### config.mk
export PLATFORM = ihp-sg13g2
export DESIGN_NAME = algo_fque_client
export DESIGN_NICKNAME = d
export VERILOG_FILES = /design/src/rtl/algo_fque_client.sv
export SDC_FILE = /design/constraint.sdc
export NUM_CORES = 1
export LEC_CHECK = 0
export BUFFER_PORTS_ARGS = -buffer_cell sg13g2_buf_2
export CAP_MARGIN = 10
export CORE_ASPECT_RATIO = 1.25
export CORE_UTILIZATION = 50
export CTS_BUF_LIST = sg13g2_buf_8
export DETAILED_ROUTE_END_ITERATION = 12
export GPL_TIMING_DRIVEN = 1
export PLACE_DENSITY = 0.79
export SLEW_MARGIN = 30
export SYNTH_ARGS = -nofsm -noshare
export SYNTH_HDL_FRONTEND = slang
export SYNTH_SLANG_ARGS = --single-unit
export TNS_END_PERCENT = 10
### constraint.sdc
create_clock -name clk -period 1.1 [get_ports clk]
set_clock_uncertainty 0.05 [all_clocks]
set_input_delay 0.11 -clock clk [delete_from_list [all_inputs] [get_ports clk]]
set_output_delay 0.11 -clock clk [all_outputs]
set_load 0.01 [all_outputs]
### src/rtl/algo_fque_client.sv
// algo_fque_client
//   Consumer-side agent for the free-pointer queue. It prefetches free
//   pointers from the queue into a small local buffer, so that the client
//   does not see the queue's pop latency. It also collects released pointers
//   in a return FIFO and pushes them back to the queue.
//
// Ports
//   clk, rst               clock, synchronous active-high reset
//   fq_ready, fq_freecnt   free queue initialised / current occupancy
//   pop                    pop request to the free queue
//   po_pvld, po_ptr        popped pointer, valid QPTR_DELAY cycles after pop
//   push, pu_ptr           pointer returned to the free queue
//   alloc_req/rdy/vld/ptr  allocate handshake (pointer arrives one cycle after the grant)
//   free_req/ptr/rdy       release handshake into the return FIFO
//   ready                  client initialised
//   flush, flush_done      only when ALGO_FQUE_CLIENT_FLUSH_EN is defined:
//                          return every held pointer to the queue, then report done
//
// Optional feature macro: ALGO_FQUE_CLIENT_FLUSH_EN
module algo_fque_client #(
    parameter int BITQPTR    = 4,
    parameter int BITQCNT    = 5,
    parameter int QPTR_DELAY = 2,
    parameter int PFDEPTH    = 4,
    parameter int BITPFD     = 2,
    parameter int RTDEPTH    = 4,
    parameter int BITRTD     = 2
) (
    input  logic               clk,
    input  logic               rst,
`ifdef ALGO_FQUE_CLIENT_FLUSH_EN
    input  logic               flush,
    output logic               flush_done,
`endif
    input  logic               fq_ready,
    input  logic [BITQCNT-1:0] fq_freecnt,
    output logic               pop,
    input  logic               po_pvld,
    input  logic [BITQPTR-1:0] po_ptr,
    output logic               push,
    output logic [BITQPTR-1:0] pu_ptr,
    input  logic               alloc_req,
    output logic               alloc_rdy,
    output logic               alloc_vld,
    output logic [BITQPTR-1:0] alloc_ptr,
    input  logic               free_req,
    input  logic [BITQPTR-1:0] free_ptr,
    output logic               free_rdy,
    output logic               ready
);

`ifdef ALGO_FQUE_CLIENT_FLUSH_EN
    typedef enum logic [2:0] {
        ST_INIT        = 3'd0,
        ST_RUN         = 3'd1,
        ST_FLUSH_WAIT  = 3'd2,
        ST_FLUSH_DRAIN = 3'd3,
        ST_FLUSHED     = 3'd4
    } state_t;
`else
    typedef enum logic [0:0] {
        ST_INIT = 1'b0,
        ST_RUN  = 1'b1
    } state_t;
`endif

    localparam logic [BITPFD:0]   PF_ONE  = (BITPFD+1)'(1);
    localparam logic [BITPFD-1:0] PFP_ONE = BITPFD'(1);
    localparam logic [BITRTD:0]   RT_ONE  = (BITRTD+1)'(1);
    localparam logic [BITRTD-1:0] RTP_ONE = BITRTD'(1);
    localparam logic [BITRTD:0]   RT_FULL = (BITRTD+1)'(RTDEPTH);

    // Number of pops still in flight towards the queue output.
    function automatic logic [7:0] pend_count(input logic [QPTR_DELAY-1:0] v);
        logic [7:0] n;
        n = 8'd0;
        for (int i = 0; i < QPTR_DELAY; i++) begin
            n = n + {7'd0, v[i]};
        end
        return n;
    endfunction

    state_t                 state_r, state_nxt_s;
    logic [QPTR_DELAY-1:0]  pend_r, pend_nxt_s;
    logic [BITQPTR-1:0]     pf_mem_r [PFDEPTH];
    logic [BITPFD-1:0]      pf_wr_ptr_r, pf_rd_ptr_r;
    logic [BITPFD:0]        pf_cnt_r;
    logic [BITQPTR-1:0]     rt_mem_r [RTDEPTH];
    logic [BITRTD-1:0]      rt_wr_ptr_r, rt_rd_ptr_r;
    logic [BITRTD:0]        rt_cnt_r;
    logic                   alloc_vld_r;
    logic [BITQPTR-1:0]     alloc_ptr_r;

    logic                   run_s, drain_s, push_ok_s;
    logic [7:0]             pf_fill_s;
    logic                   pop_s, pf_empty_s, rt_empty_s;
    logic                   push_rt_s, push_pf_s, alloc_rdy_s, alloc_take_s;
    logic                   pf_wr_s, pf_rd_s, free_rdy_s, rt_wr_s;
    logic [BITQPTR-1:0]     pu_ptr_s;

    // Next-state decode and per-state enables.
    always_comb begin
        state_nxt_s = state_r;
        run_s       = 1'b0;
        drain_s     = 1'b0;
        push_ok_s   = 1'b0;
        case (state_r)
            ST_INIT: begin
                if (fq_ready) state_nxt_s = ST_RUN;
                else          state_nxt_s = ST_INIT;
            end
            ST_RUN: begin
                run_s     = 1'b1;
                push_ok_s = 1'b1;
`ifdef ALGO_FQUE_CLIENT_FLUSH_EN
                if (flush) state_nxt_s = ST_FLUSH_WAIT;
                else       state_nxt_s = ST_RUN;
`else
                state_nxt_s = ST_RUN;
`endif
            end
`ifdef ALGO_FQUE_CLIENT_FLUSH_EN
            ST_FLUSH_WAIT: begin
                push_ok_s = 1'b1;
                // In-flight pops must land in the buffer before it can be drained.
                if (pend_r == {QPTR_DELAY{1'b0}}) state_nxt_s = ST_FLUSH_DRAIN;
                else                              state_nxt_s = ST_FLUSH_WAIT;
            end
            ST_FLUSH_DRAIN: begin
                drain_s   = 1'b1;
                push_ok_s = 1'b1;
                if (rt_empty_s && pf_empty_s) state_nxt_s = ST_FLUSHED;
                else                          state_nxt_s = ST_FLUSH_DRAIN;
            end
            ST_FLUSHED: begin
                if (!flush) state_nxt_s = ST_RUN;
                else        state_nxt_s = ST_FLUSHED;
            end
`endif
            default: state_nxt_s = ST_INIT;
        endcase
    end

    // Handshake decode from registered state.
    always_comb begin
        pf_empty_s   = (pf_cnt_r == {(BITPFD+1){1'b0}});
        rt_empty_s   = (rt_cnt_r == {(BITRTD+1){1'b0}});
        // Count in-flight pops as occupied so the buffer can never overflow.
        pf_fill_s    = {{(7-BITPFD){1'b0}}, pf_cnt_r} + pend_count(pend_r);
        pop_s        = run_s && (fq_freecnt != {BITQCNT{1'b0}}) && (pf_fill_s < 8'(PFDEPTH));
        push_rt_s    = push_ok_s && !rt_empty_s;
        // While draining, the return FIFO has priority over the prefetch buffer.
        push_pf_s    = drain_s && rt_empty_s && !pf_empty_s;
        alloc_rdy_s  = !pf_empty_s && !drain_s;
        alloc_take_s = alloc_req && alloc_rdy_s;
        pf_wr_s      = pend_r[QPTR_DELAY-1] && po_pvld;
        pf_rd_s      = alloc_take_s || push_pf_s;
        free_rdy_s   = (rt_cnt_r != RT_FULL);
        rt_wr_s      = free_req && free_rdy_s;
        pend_nxt_s    = pend_r << 1;
        pend_nxt_s[0] = pop_s;
        if (push_pf_s) begin
            pu_ptr_s = pf_mem_r[pf_rd_ptr_r];
        end else if (push_rt_s) begin
            pu_ptr_s = rt_mem_r[rt_rd_ptr_r];
        end else begin
            pu_ptr_s = {BITQPTR{1'b0}};
        end
    end

    // State, pending-pop tracking, FIFO pointers/counters and allocate output.
    always_ff @(posedge clk) begin
        if (rst) begin
            state_r     <= ST_INIT;
            pend_r      <= {QPTR_DELAY{1'b0}};
            pf_wr_ptr_r <= {BITPFD{1'b0}};
            pf_rd_ptr_r <= {BITPFD{1'b0}};
            pf_cnt_r    <= {(BITPFD+1){1'b0}};
            rt_wr_ptr_r <= {BITRTD{1'b0}};
            rt_rd_ptr_r <= {BITRTD{1'b0}};
            rt_cnt_r    <= {(BITRTD+1){1'b0}};
            alloc_vld_r <= 1'b0;
            alloc_ptr_r <= {BITQPTR{1'b0}};
        end else begin
            state_r <= state_nxt_s;
            pend_r  <= pend_nxt_s;
            if (pf_wr_s) pf_wr_ptr_r <= pf_wr_ptr_r + PFP_ONE;
            if (pf_rd_s) pf_rd_ptr_r <= pf_rd_ptr_r + PFP_ONE;
            case ({pf_wr_s, pf_rd_s})
                2'b10:   pf_cnt_r <= pf_cnt_r + PF_ONE;
                2'b01:   pf_cnt_r <= pf_cnt_r - PF_ONE;
                default: pf_cnt_r <= pf_cnt_r;
            endcase
            if (rt_wr_s)   rt_wr_ptr_r <= rt_wr_ptr_r + RTP_ONE;
            if (push_rt_s) rt_rd_ptr_r <= rt_rd_ptr_r + RTP_ONE;
            case ({rt_wr_s, push_rt_s})
                2'b10:   rt_cnt_r <= rt_cnt_r + RT_ONE;
                2'b01:   rt_cnt_r <= rt_cnt_r - RT_ONE;
                default: rt_cnt_r <= rt_cnt_r;
            endcase
            alloc_vld_r <= alloc_take_s;
            if (alloc_take_s) alloc_ptr_r <= pf_mem_r[pf_rd_ptr_r];
        end
    end

    // Storage arrays; contents are don't-care while the counters say empty.
    always_ff @(posedge clk) begin
        if (pf_wr_s) pf_mem_r[pf_wr_ptr_r] <= po_ptr;
        if (rt_wr_s) rt_mem_r[rt_wr_ptr_r] <= free_ptr;
    end

    assign pop       = pop_s;
    assign push      = push_rt_s || push_pf_s;
    assign pu_ptr    = pu_ptr_s;
    assign alloc_rdy = alloc_rdy_s;
    assign alloc_vld = alloc_vld_r;
    assign alloc_ptr = alloc_ptr_r;
    assign free_rdy  = free_rdy_s;
    assign ready     = (state_r != ST_INIT);
`ifdef ALGO_FQUE_CLIENT_FLUSH_EN
    assign flush_done = (state_r == ST_FLUSHED);
`endif

endmodule

==> results of run 1 <==
## report_power, final
| group | internal, mW | switching [mW] | total, mW |
|---|---|---|---|
| Clock | 0.602 | 0.447 | 1.05 |
| Combinational | 0.310 | 0.164 | 0.474 |
| Sequential | 3.12 | 0.110 | 3.23 |
| Total | 4.03 | 0.721 | 4.75 |
## worst max-delay path by stage
stage | start | to | slack, ns | cells after the start
2_1_floorplan | rt_cnt_r[0] | rt_mem_r[3][0] | 0.13 | 5
3_3_place_gp | rt_cnt_r[1] | rt_cnt_r[0] | 0.06 | 5
3_5_place_dp | rt_cnt_r[1] | rt_cnt_r[0] | 0.03 | 5
4_1_cts | register | pu_ptr[2] | 0.009 | 3
5_1_grt | rt_cnt_r[0] | rt_mem_r[2][2] | 0.01 | 4
6_report | rt_cnt_r[1] | rt_cnt_r[0] | 0.1 | 6
## synth_stat cells, types with 5 or more instances
cell type and number:
nand3b_1 5, inv_1 5, nand3_1 5, mux4_1 8, buf_1 5, a21oi_1 11
nor2b_1 9, xnor2_1 7, nand2_1 14, nor2_1 14, mux2_1 32, dfrbpq_1 56
## logic make-up after synthesis
group | synth area share [%]
simple gates | 13.4
flops | 58.3
mux | 18.8
compound gates | 3.78
buf+inv | 2.08
xor+xnor | 3.40
other cells | 0.154
## sequential cells by signal, summed over array words and instances (netlist names), 3 cells and up, named ones only
signal and cells:
alloc_ptr 4, rt_mem_r 16, pf_mem_r 16, rt_cnt_r 3, pf_cnt_r 3
## layer usage
layer,wire [um],share of wire (%),up-vias,GRT usage (%)
Metal3,2450,37,15,7.53
Metal1,-,-,928,-
Metal4,47,0.71,0,0
Metal2,4120,62,681,16.2
Metal5,0,0,-,0
## cell type report
cell class              count  area, um^2  share of cell area [%]
tie cells                  56         406                    7.19
inverters                   6        34.5                   0.610
multi-input cells         135        1870                    33.0
clock buffers               9         212                    3.75
flip-flops and latches     56        2750                    48.6
repair buffers             42         388                    6.87
## stage by stage
step / worst slack [ns] / power (mW) / util (%)
2_1_floorplan: 0.126 / 3.58 / -
3_3_place_gp: 0.0552 / 3.70 / 58.9
3_5_place_dp: 0.0261 / 3.72 / 58.9
4_1_cts: 0.00881 / 4.77 / 61.3
5_1_grt: 0.00991 / 4.93 / 61.8
6_report: 0.0959 / 4.75 / 61.8
## cells in the final DEF, fill, tap and decap left out, drive strengths merged, types with 4 or more instances in the layout
master  instances
mux2           32
xor2            4
nand3           5
mux4            8
dfrbpq         56
nand3b          5
xnor2           7
tiehi          56
nand2          15
nor2           15
a21oi          12
nor4            4
inv             6
buf            51
nor2b           9
## what timing repair did
| item | 4_1_cts | 5_1_grt |
|---|---|---|
| hold endpoints to repair | 0 | 0 |
| resized for setup | 1 | 8 |
| setup endpoints to repair | 5 | 15 |
| setup buffers | 1 | 1 |
| cloned | 0 | 0 |
| pin swaps | 0 | 2 |
==> summary.md, run 1 <==
| Metric | Value |
|---|---|
| Filler cells | approximately 440 |
| ANT nets after route | 0 |
| Crit-path max FO | 6 |
| CP arrival | 1.00 ns |
| Largest area contributor in the netlist | dfrbpq_1 |
| I/O Buffers | 32 |
| Worst-skew pair later-pin latency | about 0.17 ns |
| Initial antenna violation count | 0 |
| Ratio of cells with drive above 1 in the final layout | 18.8% |
| Final hold violation count | 0 |
| Clock H-tree levels | 3 |
| Flops & latches, synth | 56 |
| Via count | 1,624 |
| Num Clock Sinks | between 50 and 60 |
| First-pass DRT Iterations | 4 |
| Initial core utilization | 51.4% |
| IR drop worst, VDD | 7.15 mV |
| Leakage | 254 nW |
| DP Area | 5390 um^2 |
| Area of the mapped netlist | 4700 um^2 |
| First-pass GRT wire length | 10.6 mm |
| Worst slew pin tran | roughly 0.26 ns |
| Global route overflow | 0 |
| CTS tree | done |
| Crit end category | register |
| Synth top area cells | dfrbpq_1 58%, mux2_1 12%, mux4_1 6.5%, nand2_1 2.2%, nor2_1 2.2% |
| Start of the worst register-to-register path | rt_cnt_r[1] |
| Total GRT Usage | 5.69% |
| Fin nets | 325 |
| GP Congestion | between 0.4 and 0.5 |
| Site row count | 28 |
| Hold path cells | 2 |
| R2R cell count | 6 |
| Worst hold slack | 0.0511 ns |
| Synth-to-Final Area Change | 20.3% |
| Remaining DRCs | 0 |
| Final setup vio count | 0 |
| Fin crit period | 1.00 ns |
| Pwr/cell area | 840 nW/um^2 |
| Top-area cell type share of the netlist area | 58.3% |
| Hold_sp | rst |
| Max-slew violation count | 0 |
| Crit share post-route | 91.3% |
| Distinct cell type count after synthesis | 31 |
| Clock transition at path regs | 0.03 ns |
| Core box area | 9140 um^2 |
| Gate Count Post-Synth | 206 |
| Seq/Total Area, Yosys | 58.3% |
| IO Pins | 33 |
| Tap Cells | 0 |
| CP required | 1.10 ns |
| Setup total negative slack | 0 ns |
| Largest net degree at the start of global routing | 9 |
| RSZ-0062 raised after global routing | false |
| Inst Count DP | 293 |
| CTS root buf | buf_8 |
| CTS buffer count | 9 |
| Mapped Avg Cell Area | 22.8 um^2 |
| Status | finished, final reports clean |
| Diodes inserted | 0 |
| Achievable frequency | 0.996 GHz |
| Post-CTS Hold Buffers | 0 |
| Cell Chain, Critical Path | buf_8 > or3_2 > nand2_2 > buf_2 > xnor2_1 > nor2b_1 |
| Post-route design area | 5660 um^2 |
| Longest Clk Path Bufs | 2 |
| CP delay by family, top | simple AND/OR/NAND/NOR gates |
| Via density | 5.34 |
| Max-Cap Viols | 0 |
| Die extent in x | ~120 um |
| Initial DRC Count | 100 |
| WP buf/inv | 2 |
| Chip height | approximately 140 um |
| Internal reg-to-reg setup slack | 0.1 ns |
| Final HPWL from detailed placement | 5.27 mm |
| Reg2reg end | rt_cnt_r[0] |
| Startpoint types | register |
| Ys flop type | dfrbpq_1 |
| Crit-path slowest cell | dfrbpq_2 |
| Max-slew headroom | roughly nine tenths |
| Worst Hold Endpoint | ready |
| Die Area | 17,500 um^2 |
| Post-route insts no fill | 304 |
| Final WL | approximately 6.6 mm |
| Crit Path Class | register to register |
| Vias in the first global route | about 1,700 |
| Warnings from Yosys | 1 |
| Pins over their fanout limit | 0 |
| Max incr delay on CP | 0.19 ns |
| Hold WC Path Type | input pin to register |
| Avg WL per Cell | approximately 22 um |
(Power assumes the default switching activity.)
==> run 2: changes to the inputs <==
--- a/constraint.sdc
+++ b/constraint.sdc
@@ -3,3 +3,3 @@
 set_input_delay 0.11 -clock clk [delete_from_list [all_inputs] [get_ports clk]]
 set_output_delay 0.11 -clock clk [all_outputs]
-set_load 0.01 [all_outputs]
+set_load 0.1 [all_outputs]
==> run 2 against run 1 <==
Net effect: flip-flop and latch count unchanged; cell area up 3.6%; sequential share of layout area down 1.6 points; via count up 1.0%; critical path depth down 3; hold slack worse by 0.0018 ns; non-clock buffer count up 5; core utilization up 2.2 points; clock-buffer cell count unchanged; total power up 4.5%; first-iteration DRC count up 13%; critical path type is now register to output port; largest cell class unchanged; largest power group unchanged.
==> summary.md, run 2 (synthesized netlist as in run 1, its figures left out) <==
| Metric | Value |
|---|---|
| Fin nets | 330 (+1.5%) |
| Worst-skew pair later-pin latency | 0.18 ns (about the same) |
| Achievable frequency | 0.919 GHz (-7.8%) |
| Initial antenna violation count | 0 (unchanged) |
| Worst hold slack | 0.0493 ns (-0.00184 ns) |
| Metal2 wire length | 4.34 mm (+5.5%) |
| Vias in the first global route | 1,715 (+2.4%) |
| Status | finished, final reports clean |
| Avg WL per Cell | 22.2 um (+1.8%) |
| Max-slew violation count | 0 (unchanged) |
| Max-slew headroom | 88.8% (-0.99 points) |
| Max-Cap Viols | 0 (unchanged) |
| Pre-CTS WS | 0.0353 ns (+0.00917 ns) |
| Final Core Density | 64.0% (+2.2 points) |
| Final WL | 6.98 mm (+5.5%) |
| Filler cells | 445 (+0.68%) |
| Startpoint types | register |
| Largest net degree at the start of global routing | 9 (unchanged) |
| Core box area | 9140 um^2 (unchanged) |
| Diodes inserted | 0 (unchanged) |
| Metal4 WL | 68 um (+45%) |
| Inst Count DP | 297 (+1.4%) |
| Setup total negative slack | 0 ns (unchanged) |
| Final HPWL from detailed placement | 5.39 mm (+2.3%) |
| RSZ-0062 raised after global routing | true |
| Pwr/cell area | 847 nW/um^2 (+0.91%) |
| Num Clock Sinks | 56 (unchanged) |
| Post-CTS Hold Buffers | 0 (unchanged) |
| Initial DRC Count | 113 (+13%) |
| Final Worst Setup Slack | 0.0114 ns (-0.0845 ns) |
| Tap Cells | 0 (unchanged) |
| Leakage | 241 nW (-5.3%) |
| Site row count | 28 (unchanged) |
| Post-route insts no fill | 315 (+3.6%) |
| CTS buffer count | 9 (unchanged) |
| Most common cell after layout, fill and taps aside | tiehi |
| CTS tree | done |
| Longest Clk Path Bufs | 2 (unchanged) |
| Clock transition at path regs | 0.03 ns (about the same) |
| Pins over their fanout limit | 0 (unchanged) |
| ANT nets after route | 0 (unchanged) |
| First-pass GRT wire length | 11.2 mm (+5.6%) |
| Most frequent cells in the layout | 56 x tiehi, 52 x dfrbpq_1, 32 x mux2_1 |
| Via count | 1,641 (+1.0%) |
| CTS root buf | buf_8 |
| Overall power | 4.96 mW (+4.5%) |
| Crit Path Class | register to output port |
| WL Metal3 | 2.57 mm (+4.7%) |
| Crit share post-route | 99.0% (+7.7 points) |
| IO Pins | 33 (unchanged) |
| Ratio of cells with drive above 1 in the final layout | 19.0% (+0.30 points) |
| Die Area | 17,500 um^2 (unchanged) |
| Final setup vio count | 0 (unchanged) |
| I/O Buffers | 32 (unchanged) |
| DP Area | 5540 um^2 (+2.9%) |
| Chip height | 143 um (unchanged) |
| Total GRT Usage | 6.04% (+0.36 points) |
| First-pass DRT Iterations | 4 (unchanged) |
| Remaining DRCs | 0 (unchanged) |
| Die extent in x | 122 um (unchanged) |
| Post-route design area | 5860 um^2 (+3.6%) |
| IR drop worst, VDD | 7.88 mV (+10%) |
| Initial core utilization | 51.4% (unchanged) |
| Crit end category | output port |
| Worst slew pin tran | 0.281 ns (+0.0247 ns) |
| Synth-to-Final Area Change | 24.5% |
| CP arrival | 0.93 ns (-0.07 ns) |
| Hold WC Path Type | input pin to register |
| Final hold violation count | 0 (unchanged) |
| Global route overflow | 0 (unchanged) |
| Fin crit period | 1.09 ns (+0.0845 ns) |
| Crit-path max FO | 4 (-2) |
| GP Congestion | 0.449 (-3.0%) |
| Multi-input logic area | 1870 um^2 (+0.39%) |
| CP required | 0.94 ns (-0.16 ns) |
| Clock H-tree levels | 3 (unchanged) |
| FF/Latch Area | 2750 um^2 (about the same) |
| Via density | 5.21 (-2.5%) |
## run 2: final timing paths
kind                            depth (start not counted)       from        endpoint  slack (ns)
worst max register to register                          4  pend_r[1]  pf_mem_r[1][1]        0.06
worst max-delay path                                    3   register       pu_ptr[2]        0.01
worst min register to register                          1  pend_r[0]       pend_r[1]        0.24
worst min-delay path                                    2        rst  rt_wr_ptr_r[0]        0.05
## run 2: what timing repair did
action,CTS,global route
pin swaps,0,3
gates resized for setup,9,4
setup buffers,0,3
endpoints found under the setup margin,6,7
## run 2: worst max-delay path: stages (launching register included)
cell and delay [ns]:
dfrbpq_2 0.23, mux4_1 0.24, nor2b_2 0.16, buf_16 0.12
## run 2: final cells by class
class,count,share of cell area [%]
tie,56,6.94
inverter,6,0.589
timing repair buffer,47,9.36
multi-input combinational,135,32.0
clock inverter,6,0.558
sequential,56,47.0
clock buffer,9,3.62
## run 2: metal layers
metal / GRT usage [%] / share of wire [%] / vias to the layer above
Metal2: 17.5 / 62 / 692
Metal4: 0 / 0.97 / 0
Metal1: - / - / 939
Metal5: 0 / 0 / -
Metal3: 7.76 / 37 / 10
## run 2: report_power, final
| part | total (mW) | internal (mW) | switching (mW) |
|---|---|---|---|
| sequential | 3.23 | 3.11 | 0.120 |
| clock | 1.10 | 0.619 | 0.483 |
| combinational | 0.624 | 0.354 | 0.271 |
| total | 4.96 | 4.09 | 0.874 |
==> run 3: changes to the inputs <==
Settings changed: SETUP_SLACK_MARGIN set to 0.1, SLEW_MARGIN 30 to 20.
==> run 3 against run 2 <==
Net effect: core utilization is 0.58 points higher; global-route usage hardly changed; register-to-register slack better by 0.02 ns; fmax is 0.12% higher; critical path type unchanged; clock-buffer cell count stayed put; die area stayed put; largest cell class unchanged; routed wire length hardly changed.
==> summary.md, run 3 (synthesized netlist as in run 1, its figures left out) <==
| Metric | Value |
|---|---|
| R2R cell count | 6 (+2) |
| Hold path cells | 2 (unchanged) |
| Max incr delay on CP | 0.24 ns (about the same) |
| Core box area | 9140 um^2 (unchanged) |
| Crit Path Class | register to output port |
| Internal reg-to-reg setup slack | 0.08 ns (+0.02 ns) |
| Crit end category | output port |
| IO Pins | 33 (unchanged) |
| CTS buffer count | 9 (unchanged) |
| Post-route design area | 5910 um^2 (+0.90%) |
| Worst Hold Endpoint | rt_wr_ptr_r[0] |
| Worst-skew pair later-pin latency | 0.18 ns (about the same) |
| Reg2reg end | pend_r[0] |
| Inst Count DP | 297 (unchanged) |
| CP arrival | 0.93 ns (about the same) |
| Filler cells | 437 (-1.8%) |
| Metal2 wire length | 4.42 mm (+1.6%) |
| I/O Buffers | 32 (unchanged) |
| Vias in the first global route | 1,730 (+0.87%) |
| Via count | 1,627 (-0.85%) |
| Total GRT Usage | 6.07% (+0.030 points) |
| Die Area | 17,500 um^2 (unchanged) |
| Final HPWL from detailed placement | 5.39 mm (unchanged) |
| Worst slew pin tran | 0.255 ns (-0.0261 ns) |
| Achievable frequency | 0.920 GHz (+0.12%) |
| Tap Cells | 0 (unchanged) |
| CP Depth | 3 (unchanged) |
| Final WL | 6.98 mm (about the same) |
| Clock network power share | 22.2% (about the same) |
| CTS root buf | buf_8 |
| CTS tree | done |
| IR drop worst, VDD | 7.46 mV (-5.3%) |
| Worst hold slack | 0.0464 ns (-0.00285 ns) |
| Final Worst Setup Slack | 0.0127 ns (+0.00130 ns) |
| Longest Clk Path Bufs | 2 (unchanged) |
| Most common cell after layout, fill and taps aside | tiehi |
| Start of the worst register-to-register path | pend_r[1] |
| Sequential share of power | 65.1% (about the same) |
| Metal2 Track Usage GR | 17.6% (+0.054 points) |
| Max-Cap Viols | 0 (unchanged) |
| Pwr/cell area | 841 nW/um^2 (-0.68%) |
| Max-slew violation count | 0 (unchanged) |
| Overall power | 4.97 mW (+0.21%) |
| Fin crit period | 1.09 ns (-0.00130 ns) |
| Most used routing layer | Metal2 |
| Switching share of total power | 17.6% (about the same) |
| Metal4 WL | 36 um (-47%) |
| Final hold violation count | 0 (unchanged) |
| Hold WC Path Type | input pin to register |
| Crit share post-route | 98.8% (-0.12 points) |
| Status | finished, final reports clean |
| Initial antenna violation count | 0 (unchanged) |
| Setup total negative slack | 0 ns (unchanged) |
| WL Metal3 | 2.53 mm (-1.5%) |
| Initial DRC Count | 108 (-4.4%) |
| Post-CTS Hold Buffers | 0 (unchanged) |
| Crit-path max FO | 4 (unchanged) |
| Pre-CTS WS | 0.0353 ns (unchanged) |
| Global route overflow | 0 (unchanged) |
| Max-slew headroom | 89.8% (+1.0 points) |
| CP required | 0.94 ns (about the same) |
| Remaining DRCs | 0 (unchanged) |
| Largest net degree at the start of global routing | 9 (unchanged) |
| Chip height | 143 um (unchanged) |
| CP delay by family, top | multiplexers |
| Synth-to-Final Area Change | 25.7% |
| Startpoint types | register |
| Final setup vio count | 0 (unchanged) |
| Crit-path slowest cell | mux4_1 |
| Initial core utilization | 51.4% (unchanged) |
| DP Area | 5540 um^2 (unchanged) |
| RSZ-0062 raised after global routing | true |
| Clock H-tree levels | 3 (unchanged) |
| Leakage | 239 nW (-0.55%) |
| First-pass GRT wire length | 11.3 mm (+0.58%) |
| Fin nets | 332 (+0.61%) |
| WP buf/inv | 1 (unchanged) |
| Hold_sp | rst |
| ANT nets after route | 0 (unchanged) |
| GP Congestion | 0.449 (unchanged) |
| P_sw | 876 uW (+0.16%) |
| Via density | 5.13 (-1.5%) |
| Num Clock Sinks | 56 (unchanged) |
| Cell Chain, Critical Path | mux4_1 > nor2b_2 > buf_16 |
| Die extent in x | 122 um (unchanged) |
| P_int | 4.10 mW (+0.22%) |
| Post-route insts no fill | 317 (+0.63%) |
| Metal3 GRT Util | 7.82% (+0.063 points) |
| Clock transition at path regs | 0.03 ns (about the same) |
| Gate power share | 12.7% (about the same) |
| Site row count | 28 (unchanged) |
| Avg WL per Cell | 22.0 um (-0.62%) |
| Final Core Density | 64.6% (+0.58 points) |
| Diodes inserted | 0 (unchanged) |
| Most frequent cells in the layout | 56 x tiehi, 50 x dfrbpq_1, 32 x mux2_1 |
| First-pass DRT Iterations | 4 (unchanged) |
| Pins over their fanout limit | 0 (unchanged) |
| Metal4 Use GR | 0% (unchanged) |
| Ratio of cells with drive above 1 in the final layout | 21.5% (+2.4 points) |
==> run 3: cell types whose count changed in the layout (fill, tap and decap cells not counted), moves of 2 or more <==
cell and delta:
dfrbpq_1 -2, dfrbpq_2 +2, nor2_1 -2, nor2_2 +2
==> run 3: timing repair <==
action,4_1_cts,5_1_grt
pin swaps,2,14
hold endpoints to repair,0,0
setup buffers,1,4
endpoints found under the setup margin,18,41
resized for setup,12,12
==> run 3: worst reg2reg max path, stage by stage (launching register included) <==
cell      delay (ns)
dfrbpq_2        0.19
o21ai_1         0.10
nand2_1         0.07
a221oi_1        0.22
buf_1           0.12
buf_1           0.06
nor2b_1         0.08
==> run 3: power by group through the flow <==
stage	Combinational [mW]	Sequential (mW)	Clock, mW
after floorplan	0.443	3.23	0
after global placement	0.579	3.25	0
after detailed placement	0.592	3.26	0
after CTS	0.620	3.24	1.14
after global routing	0.681	3.26	1.20
final	0.633	3.24	1.10
==> run 3: area by class of cell <==
class                           instances  area, um^2  area share, %
Clock inverter                          6        32.7          0.553
Sequential cell                        56        2750           46.6
Timing Repair Buffer                   49         584           9.89
Clock buffer                            9         212           3.59
Inverter                                6        34.5          0.583
Tie cell                               56         406           6.88
Multi-Input combinational cell        135        1890           31.9
==> run 3: how the worst max path moves through the flow <==
stage                           endpoint  slack, ns
after floorplan                pend_r[0]      -0.66
after detailed placement       pu_ptr[2]       0.04
after global placement    pf_mem_r[1][1]       0.09
final                          pu_ptr[2]       0.01
after CTS                      pu_ptr[2]    -0.0009
after global routing                 pop      -0.10
==> run 3: layer usage <==
layer	part of all wire, %	up-vias
Metal1	-	942
Metal2	63	674
Metal3	36	11
Metal4	0.52	0
Metal5	0	-
